$ cat config.mk
export PLATFORM = ihp-sg13g2
export DESIGN_NAME = ddma_mmio_driver_flat
export DESIGN_NICKNAME = d
export VERILOG_FILES = /design/src/rtl/ddma_mmio_driver_pkg.sv /design/src/rtl/ddma_mmio_driver_if.sv /design/src/rtl/ddma_mmio_driver.sv /design/src/flat_wrapper.sv
export SDC_FILE = /design/constraint.sdc
export NUM_CORES = 1
export LEC_CHECK = 0
export BUFFER_PORTS_ARGS = -buffer_cell sg13g2_buf_2
export CAP_MARGIN = 20
export CORE_ASPECT_RATIO = 0.8
export CORE_MARGIN = 24
export CORE_UTILIZATION = 41
export CTS_CLUSTER_DIAMETER = 200
export DETAILED_ROUTE_END_ITERATION = 16
export GPL_ROUTABILITY_DRIVEN = 0
export MAX_ROUTING_LAYER = Metal4
export PLACE_DENSITY = 0.65
export SYNTH_ARGS = -nofsm -noshare
export SYNTH_HDL_FRONTEND = slang
export SYNTH_SLANG_ARGS = --single-unit
$ cat constraint.sdc
create_clock -name clock -period 3.7 [get_ports clock]
set_input_delay 0.37 -clock clock [delete_from_list [all_inputs] [get_ports clock]]
set_output_delay 0.37 -clock clock [all_outputs]
set_load 0.02 [all_outputs]
$ cat src/rtl/ddma_mmio_driver_pkg.sv
// Shared types and constants for the DDMA MMIO driver: register map,
// FSM state encoding, command/output payloads and the bus byte swap.
package ddma_mmio_driver_pkg;

  localparam int unsigned ADDR_W = 32;
  localparam int unsigned DATA_W = 32;
  localparam int unsigned WB_W   = 4;

  localparam logic [ADDR_W-1:0] DDMA_DEST_OFS   = ADDR_W'('h04);
  localparam logic [ADDR_W-1:0] DDMA_ADDR_OFS   = ADDR_W'('h08);
  localparam logic [ADDR_W-1:0] DDMA_SIZE_OFS   = ADDR_W'('h0C);
  localparam logic [ADDR_W-1:0] DDMA_CMD_OFS    = ADDR_W'('h10);
  localparam logic [ADDR_W-1:0] DDMA_STATUS_OFS = ADDR_W'('h14);

  localparam logic [WB_W-1:0] WB_ALL  = WB_W'('hF);
  localparam logic [WB_W-1:0] WB_NONE = WB_W'('h0);

  typedef enum logic [3:0] {
    IDLE,
    WR_DEST,
    WR_ADDR,
    WR_SIZE,
    WR_CMD_SET,
    POLL_REQ,
    POLL_CHK,
    WR_CMD_CLR,
    DONE
  } ddma_drv_state_t;

  typedef struct packed {
    logic [DATA_W-1:0] dest;
    logic [DATA_W-1:0] addr;
    logic [DATA_W-1:0] size;
  } ddma_cmd_t;

  // Everything the driver presents to the outside, registered as one word
  typedef struct packed {
    logic              ready;
    logic              busy;
    logic              done;
    logic              error;
    logic [ADDR_W-1:0] addr;
    logic [DATA_W-1:0] data;
    logic [WB_W-1:0]   wb;
  } ddma_drv_out_t;

  // The core bus carries words big-endian; reverse the byte order
  function automatic logic [DATA_W-1:0] endianess(input logic [DATA_W-1:0] x);
    return {x[7:0], x[15:8], x[23:16], x[31:24]};
  endfunction

endpackage

$ cat src/rtl/ddma_mmio_driver_if.sv
// Command handshake and core-side address/data/write-byte bus of the
// DDMA MMIO driver.
interface ddma_mmio_driver_if;
  import ddma_mmio_driver_pkg::*;

  logic              cmd_valid_in;
  logic              cmd_ready_out;
  logic [DATA_W-1:0] cmd_dest_in;
  logic [DATA_W-1:0] cmd_addr_in;
  logic [DATA_W-1:0] cmd_size_in;
  logic              busy_out;
  logic              done_out;
  logic              error_out;
  logic [ADDR_W-1:0] addr_out;
  logic [DATA_W-1:0] data_out;
  logic [WB_W-1:0]   wb_out;
  logic [DATA_W-1:0] data_in;

  // Driver side: accepts commands, initiates bus cycles
  modport master (
    input  cmd_valid_in, cmd_dest_in, cmd_addr_in, cmd_size_in, data_in,
    output cmd_ready_out, busy_out, done_out, error_out, addr_out, data_out, wb_out
  );

  // Environment side: issues commands, serves the bus
  modport slave (
    output cmd_valid_in, cmd_dest_in, cmd_addr_in, cmd_size_in, data_in,
    input  cmd_ready_out, busy_out, done_out, error_out, addr_out, data_out, wb_out
  );

endinterface

$ cat src/rtl/ddma_mmio_driver.sv
// Bus initiator that programs the DDMA send registers like the core would,
// starts the send, polls status until it completes (or times out), clears it.
module ddma_mmio_driver
  import ddma_mmio_driver_pkg::*;
#(
  parameter logic [ADDR_W-1:0] DDMA_BASE      = 32'h2000_0000,
  parameter logic [7:0]        SEND_IDLE_CODE = 8'h00,
  parameter int unsigned       TIMEOUT_CYCLES = 65535
) (
  input  logic               clock,
  input  logic               reset,
  ddma_mmio_driver_if.master bus
);

  localparam int unsigned      TMO_W    = 32;
  localparam logic [TMO_W-1:0] TMO_LAST = TMO_W'(TIMEOUT_CYCLES - 1);

  ddma_drv_state_t   state;
  ddma_cmd_t         cmd;
  ddma_drv_out_t     out_q;
  logic [TMO_W-1:0]  tmo_cnt;
  logic              seen_busy;
  logic              aborted;

  ddma_cmd_t         cmd_in_c;
  logic [DATA_W-1:0] status_c;
  logic [7:0]        send_state_c;
  logic              unused_status_c;
  logic              tmo_hit_c;

  assign cmd_in_c        = '{dest: bus.cmd_dest_in, addr: bus.cmd_addr_in, size: bus.cmd_size_in};
  assign status_c        = endianess(bus.data_in);
  assign send_state_c    = status_c[15:8];
  assign unused_status_c = ^{status_c[31:16], status_c[7:0]};
  assign tmo_hit_c       = (tmo_cnt == TMO_LAST);

  // Output word presented while sitting in state s
  function automatic ddma_drv_out_t outputs_for(input ddma_drv_state_t s,
                                                input ddma_cmd_t       c,
                                                input logic            abort);
    ddma_drv_out_t o;
    o      = '0;
    o.busy = (s != IDLE);
    case (s)
      IDLE:       o.ready = 1'b1;
      WR_DEST:    begin
        o.addr = DDMA_BASE + DDMA_DEST_OFS;
        o.data = endianess(c.dest);
        o.wb   = WB_ALL;
      end
      WR_ADDR:    begin
        o.addr = DDMA_BASE + DDMA_ADDR_OFS;
        o.data = endianess(c.addr);
        o.wb   = WB_ALL;
      end
      WR_SIZE:    begin
        o.addr = DDMA_BASE + DDMA_SIZE_OFS;
        o.data = endianess(c.size);
        o.wb   = WB_ALL;
      end
      WR_CMD_SET: begin
        o.addr = DDMA_BASE + DDMA_CMD_OFS;
        o.data = endianess(DATA_W'(1));
        o.wb   = WB_ALL;
      end
      POLL_REQ:   begin
        o.addr = DDMA_BASE + DDMA_STATUS_OFS;
        o.wb   = WB_NONE;
      end
      WR_CMD_CLR: begin
        o.addr = DDMA_BASE + DDMA_CMD_OFS;
        o.data = endianess(DATA_W'(0));
        o.wb   = WB_ALL;
      end
      DONE:       begin
        o.done  = !abort;
        o.error = abort;
      end
      default:    ;
    endcase
    return o;
  endfunction

  // FSM; outputs are registered alongside the state they belong to
  always_ff @(posedge clock or posedge reset) begin
    if (reset) begin
      state     <= IDLE;
      cmd       <= '0;
      out_q     <= '0;
      tmo_cnt   <= '0;
      seen_busy <= 1'b0;
      aborted   <= 1'b0;
    end else begin
      case (state)
        IDLE: begin
          // Accept only once ready is visible, so the handshake matches the port
          if (bus.cmd_valid_in && out_q.ready) begin
            cmd     <= cmd_in_c;
            aborted <= 1'b0;
            if (cmd_in_c.size == '0) begin
              state <= DONE;
              out_q <= outputs_for(DONE, cmd_in_c, 1'b0);
            end else begin
              state <= WR_DEST;
              out_q <= outputs_for(WR_DEST, cmd_in_c, 1'b0);
            end
          end else begin
            out_q <= outputs_for(IDLE, cmd, 1'b0);
          end
        end
        WR_DEST: begin
          state <= WR_ADDR;
          out_q <= outputs_for(WR_ADDR, cmd, aborted);
        end
        WR_ADDR: begin
          state <= WR_SIZE;
          out_q <= outputs_for(WR_SIZE, cmd, aborted);
        end
        WR_SIZE: begin
          state <= WR_CMD_SET;
          out_q <= outputs_for(WR_CMD_SET, cmd, aborted);
        end
        WR_CMD_SET: begin
          seen_busy <= 1'b0;
          tmo_cnt   <= '0;
          state     <= POLL_REQ;
          out_q     <= outputs_for(POLL_REQ, cmd, aborted);
        end
        POLL_REQ: begin
          if (tmo_hit_c) begin
            aborted <= 1'b1;
            state   <= WR_CMD_CLR;
            out_q   <= outputs_for(WR_CMD_CLR, cmd, 1'b1);
          end else begin
            tmo_cnt <= tmo_cnt + TMO_W'(1);
            state   <= POLL_CHK;
            out_q   <= outputs_for(POLL_CHK, cmd, aborted);
          end
        end
        POLL_CHK: begin
          // Completion counts only after the engine has been seen leaving idle
          if (tmo_hit_c) begin
            aborted <= 1'b1;
            state   <= WR_CMD_CLR;
            out_q   <= outputs_for(WR_CMD_CLR, cmd, 1'b1);
          end else begin
            tmo_cnt <= tmo_cnt + TMO_W'(1);
            if (!seen_busy) begin
              if (send_state_c != SEND_IDLE_CODE) begin
                seen_busy <= 1'b1;
              end
              state <= POLL_REQ;
              out_q <= outputs_for(POLL_REQ, cmd, aborted);
            end else if (send_state_c == SEND_IDLE_CODE) begin
              state <= WR_CMD_CLR;
              out_q <= outputs_for(WR_CMD_CLR, cmd, aborted);
            end else begin
              state <= POLL_REQ;
              out_q <= outputs_for(POLL_REQ, cmd, aborted);
            end
          end
        end
        WR_CMD_CLR: begin
          state <= DONE;
          out_q <= outputs_for(DONE, cmd, aborted);
        end
        DONE: begin
          state <= IDLE;
          out_q <= outputs_for(IDLE, cmd, 1'b0);
        end
        default: begin
          state <= IDLE;
          out_q <= outputs_for(IDLE, cmd, 1'b0);
        end
      endcase
    end
  end

  assign bus.cmd_ready_out = out_q.ready;
  assign bus.busy_out      = out_q.busy;
  assign bus.done_out      = out_q.done;
  assign bus.error_out     = out_q.error;
  assign bus.addr_out      = out_q.addr;
  assign bus.data_out      = out_q.data;
  assign bus.wb_out        = out_q.wb;

endmodule

$ cat src/flat_wrapper.sv
// flat-port wrapper written by rule: the top's interface ports become plain ports
module ddma_mmio_driver_flat import ddma_mmio_driver_pkg::*;
#(
  parameter logic [ADDR_W-1:0] DDMA_BASE      = 32'h2000_0000,
  parameter logic [7:0]        SEND_IDLE_CODE = 8'h00,
  parameter int unsigned       TIMEOUT_CYCLES = 65535
)
  (clock, reset, bus_cmd_valid_in, bus_cmd_dest_in, bus_cmd_addr_in, bus_cmd_size_in, bus_data_in, bus_cmd_ready_out, bus_busy_out, bus_done_out, bus_error_out, bus_addr_out, bus_data_out, bus_wb_out);
  ddma_mmio_driver_if bus_i ();
  input  logic clock;
  input  logic reset;
  input wire logic [$bits(bus_i.cmd_valid_in)-1:0] bus_cmd_valid_in;
  input wire logic [$bits(bus_i.cmd_dest_in)-1:0] bus_cmd_dest_in;
  input wire logic [$bits(bus_i.cmd_addr_in)-1:0] bus_cmd_addr_in;
  input wire logic [$bits(bus_i.cmd_size_in)-1:0] bus_cmd_size_in;
  input wire logic [$bits(bus_i.data_in)-1:0] bus_data_in;
  output wire logic [$bits(bus_i.cmd_ready_out)-1:0] bus_cmd_ready_out;
  output wire logic [$bits(bus_i.busy_out)-1:0] bus_busy_out;
  output wire logic [$bits(bus_i.done_out)-1:0] bus_done_out;
  output wire logic [$bits(bus_i.error_out)-1:0] bus_error_out;
  output wire logic [$bits(bus_i.addr_out)-1:0] bus_addr_out;
  output wire logic [$bits(bus_i.data_out)-1:0] bus_data_out;
  output wire logic [$bits(bus_i.wb_out)-1:0] bus_wb_out;
  assign bus_i.cmd_valid_in = bus_cmd_valid_in;
  assign bus_i.cmd_dest_in = bus_cmd_dest_in;
  assign bus_i.cmd_addr_in = bus_cmd_addr_in;
  assign bus_i.cmd_size_in = bus_cmd_size_in;
  assign bus_i.data_in = bus_data_in;
  assign bus_cmd_ready_out = bus_i.cmd_ready_out;
  assign bus_busy_out = bus_i.busy_out;
  assign bus_done_out = bus_i.done_out;
  assign bus_error_out = bus_i.error_out;
  assign bus_addr_out = bus_i.addr_out;
  assign bus_data_out = bus_i.data_out;
  assign bus_wb_out = bus_i.wb_out;
  ddma_mmio_driver #(.DDMA_BASE(DDMA_BASE), .SEND_IDLE_CODE(SEND_IDLE_CODE), .TIMEOUT_CYCLES(TIMEOUT_CYCLES)) u_core (.clock(clock), .reset(reset), .bus(bus_i));
endmodule
==> flow_metrics.py <==
metrics = {
    "layout": {
        "drive_gt1_frac": 0.243,
        "area_growth_syn_to_layout_pct": 24.3,
        "fin_nets": 965,
        "nFillCells": 1512,
        "final_cells": 847,
        "antenna_cells": 0,
    },
    "yosys": {
        "ys_seq_area_frac": 0.584,
        "syn-cell-area_sq_um": 12000,
        "syn_inst": 616,
        "synth_top_area_share": 0.584,
        "avgSynthCellArea_sq_um": 19.5,
        "yosys_register_bits": 143,
        "yosys.area.top_type": "dfrbpq_1",
        "synth.distinct_cells": 32,
        "yosysWarnings": 1,
        "synthFlopType": "dfrbpq_1",
        "yosysMostFrequentCell": "dfrbpq_1",
        "ys_top_cells_by_area": "dfrbpq_1 (58%), mux2_1 (10%), nand2_1 (5.0%)",
        "netlist_top_cells_count": "dfrbpq_1 (143), nand2_1 (83), mux2_1 (66), buf_1 (50), o21ai_1 (36)",
    },
    "outcome": {
        "status": "complete, but fails checks",
        "violations": "max-fanout violations",
    },
    "cts": {
        "cts_resized": 0,
        "clockBufferDepth": 3,
        "post-cts-setup-buffer-count": 0,
        "clk_pin_slew_worst_paths_ns": 0.03,
        "hold_buffers": 0,
        "clock-root-buffer": "buf_8",
        "cts_inserted_buffers": 49,
        "clock_latency_ns": 0.36,
        "cts_sinks": 143,
        "h-tree-depth": 5,
        "cts_tree": "built",
    },
    "sta": {
        "hold_viol_final": 0,
        "maxSlewViolCount": 0,
        "maxClockFrequency_mhz": 514,
        "skew_ns": 0.00381,
        "period_needed_ns": 1.95,
        "rsz0062_at_grt": "false",
        "tightest_slew_ns": 0.487,
        "post-route-period-util": 0.526,
        "setup_viol": 0,
        "fanout_violations": 1,
        "relSlewSlack": 0.806,
        "setup_tns_ns": 0,
    },
    "global_route": {
        "grt_pass1_vias": 5670,
        "busiest_layer": "Metal2",
        "grt_util_metal2": 0.184,
        "antenna_found_initial": 0,
        "grt_util_all_layers": 0.103,
        "grt_max_degree": 17,
        "metal3_usage": 0.118,
        "grt_pass1_wl_um": 41000,
        "grt-ovfl-total": 0,
        "grt_use_metal4": 0.00259,
    },
    "drt": {
        "dr.first_iter.drc_count": 227,
        "wire_per_inst_um": 31.7,
        "finalWirelength_um": 26800,
        "drt-pass1-iter-count": 4,
        "wl_metal3_um": 12100,
        "avgViaCountPerCell": 6.14,
        "vias": 5201,
        "detail-route-antenna-nets": 0,
        "drc": 0,
        "dr_wl_metal4_um": 672,
        "wl_metal2_um": 14100,
    },
    "die": {
        "start_util": 0.426,
        "fp.dieW_um": 239,
        "core-area_sq_um": 28200,
        "io_pins": 203,
        "rows": 39,
        "fp.dieArea_sq_um": 48100,
        "die_h_um": 201,
        "tap_cells": 0,
    },
    "setup_path": {
        "r2r_slack_ns": 1.75,
        "endpoint_kind": "flip-flop",
        "worst_setup_path_start_kind": "flip-flop",
        "cp_max_fo": 8,
        "rr_worst_depth": 7,
        "rr_endpoint": "u_core.tmo_cnt[19]",
        "crit_arrival_ns": 2.18,
        "endpoint": "u_core.tmo_cnt[19]",
        "worst_ep_required_time_ns": 3.93,
        "critPathKind": "reg -> reg",
        "crit_start": "u_core.tmo_cnt[8]",
        "r2r-start": "u_core.tmo_cnt[8]",
    },
    "place": {
        "port_buffers": 150,
        "dp_hpwl_um": 21400,
        "dp.cells": 783,
    },
    "flow_run": {
        "drv_cap": 0,
    },
    "min_path": {
        "hold_path_class": "in -> reg",
        "hold_start": "bus_cmd_dest_in[13]",
    },
    "power_and_ir_drop": {
        "vdd_ir_drop_max_mv": 6.62,
        "p_per_area_nw_per_um2": 406,
        "p_leak_nw": 935,
    },
}
==> cell type report <==
class                      count  area (sq um)  share of cell area
multi-input combinational    390          4260               0.285
inverter                      14          76.2             0.00511
clock inverter                15          81.6             0.00548
timing repair buffer         208          1780               0.120
sequential                   143          7010               0.470
tie                           28           203              0.0136
clock buffer                  49          1500               0.101
==> per-stage QoR <==
| step | total power [mW] | cell area, sq um | setup slack (ns) | hold WS [ns] | util |
|---|---|---|---|---|---|
| after floorplan | 3.88 | 12200 | 0.683 | 0.259 | - |
| after global placement | 4.19 | 13300 | 1.78 | 0.274 | 0.473 |
| after detailed placement | 4.22 | 13300 | 1.74 | 0.277 | 0.473 |
| after CTS | 6.08 | 14900 | 1.73 | 0.143 | 0.529 |
| after global routing | 6.31 | 14900 | 1.55 | 0.142 | 0.529 |
| final | 6.05 | 14900 | 1.75 | 0.167 | 0.529 |
==> cell families after synthesis <==
logic type / count (synthesis) / share of synthesized area
simple gates: 213 / 0.162
flops: 143 / 0.584
compound gates: 107 / 0.0882
buf+inv: 82 / 0.0608
mux: 66 / 0.0998
xor+xnor: 4 / 0.00484
other cells: 1 / 0.000605
==> cell usage in the layout (no fill, tap or decap), types with 17 or more instances in the layout <==
cell type and count:
a21oi_1 30, o21ai_1 36, mux2_1 66, nor2_1 25, buf_2 151, buf_1 57, tielo 28, buf_8 33
nand2_1 83, dfrbpq_1 143, a22oi_1 33, nand3_1 17, inv_1 29
==> worst max-delay path, cell delays in order (launching register included) <==
cell and delay (ns):
dfrbpq_1 0.22, nand4_1 0.27, or4_1 0.34, nor3_2 0.21, nand4_1 0.31, buf_1 0.21, or3_1 0.17, a21oi_1 0.07
==> how the worst min path moves through the flow <==
| stage | endpoint | cells past startpoint |
|---|---|---|
| CTS | u_core.bus.data_out[8] | 3 |
| global placement | u_core.bus.error_out | 1 |
| detailed placement | u_core.bus.error_out | 1 |
| global route | u_core.bus.data_out[5] | 3 |
| floorplan | u_core.state[1] | 1 |
| finish | u_core.bus.data_out[21] | 3 |
==> power breakdown <==
| part | switching [mW] | internal, mW |
|---|---|---|
| sequential | 0.185 | 2.88 |
| clock | 0.553 | 1.29 |
| combinational | 0.648 | 0.494 |
| total | 1.39 | 4.67 |
==> state kept, by name, indices dropped and copies added, names as in the netlist <==
name                      cells
u_core.cmd                   64
u_core.bus.data_out          32
u_core.tmo_cnt               32
u_core.bus.addr_out           4
u_core.state                  4
u_core.aborted                1
u_core.bus.busy_out           1
u_core.bus.cmd_ready_out      1
u_core.bus.done_out           1
u_core.bus.error_out          1
u_core.bus.wb_out             1
u_core.seen_busy              1
==> routing by layer <==
metal	up-vias	part of all wire
Metal5	-	0
Metal1	2687	-
Metal4	0	0.025
Metal3	104	0.45
Metal2	2410	0.52
Power figures use the tool's default switching activity.
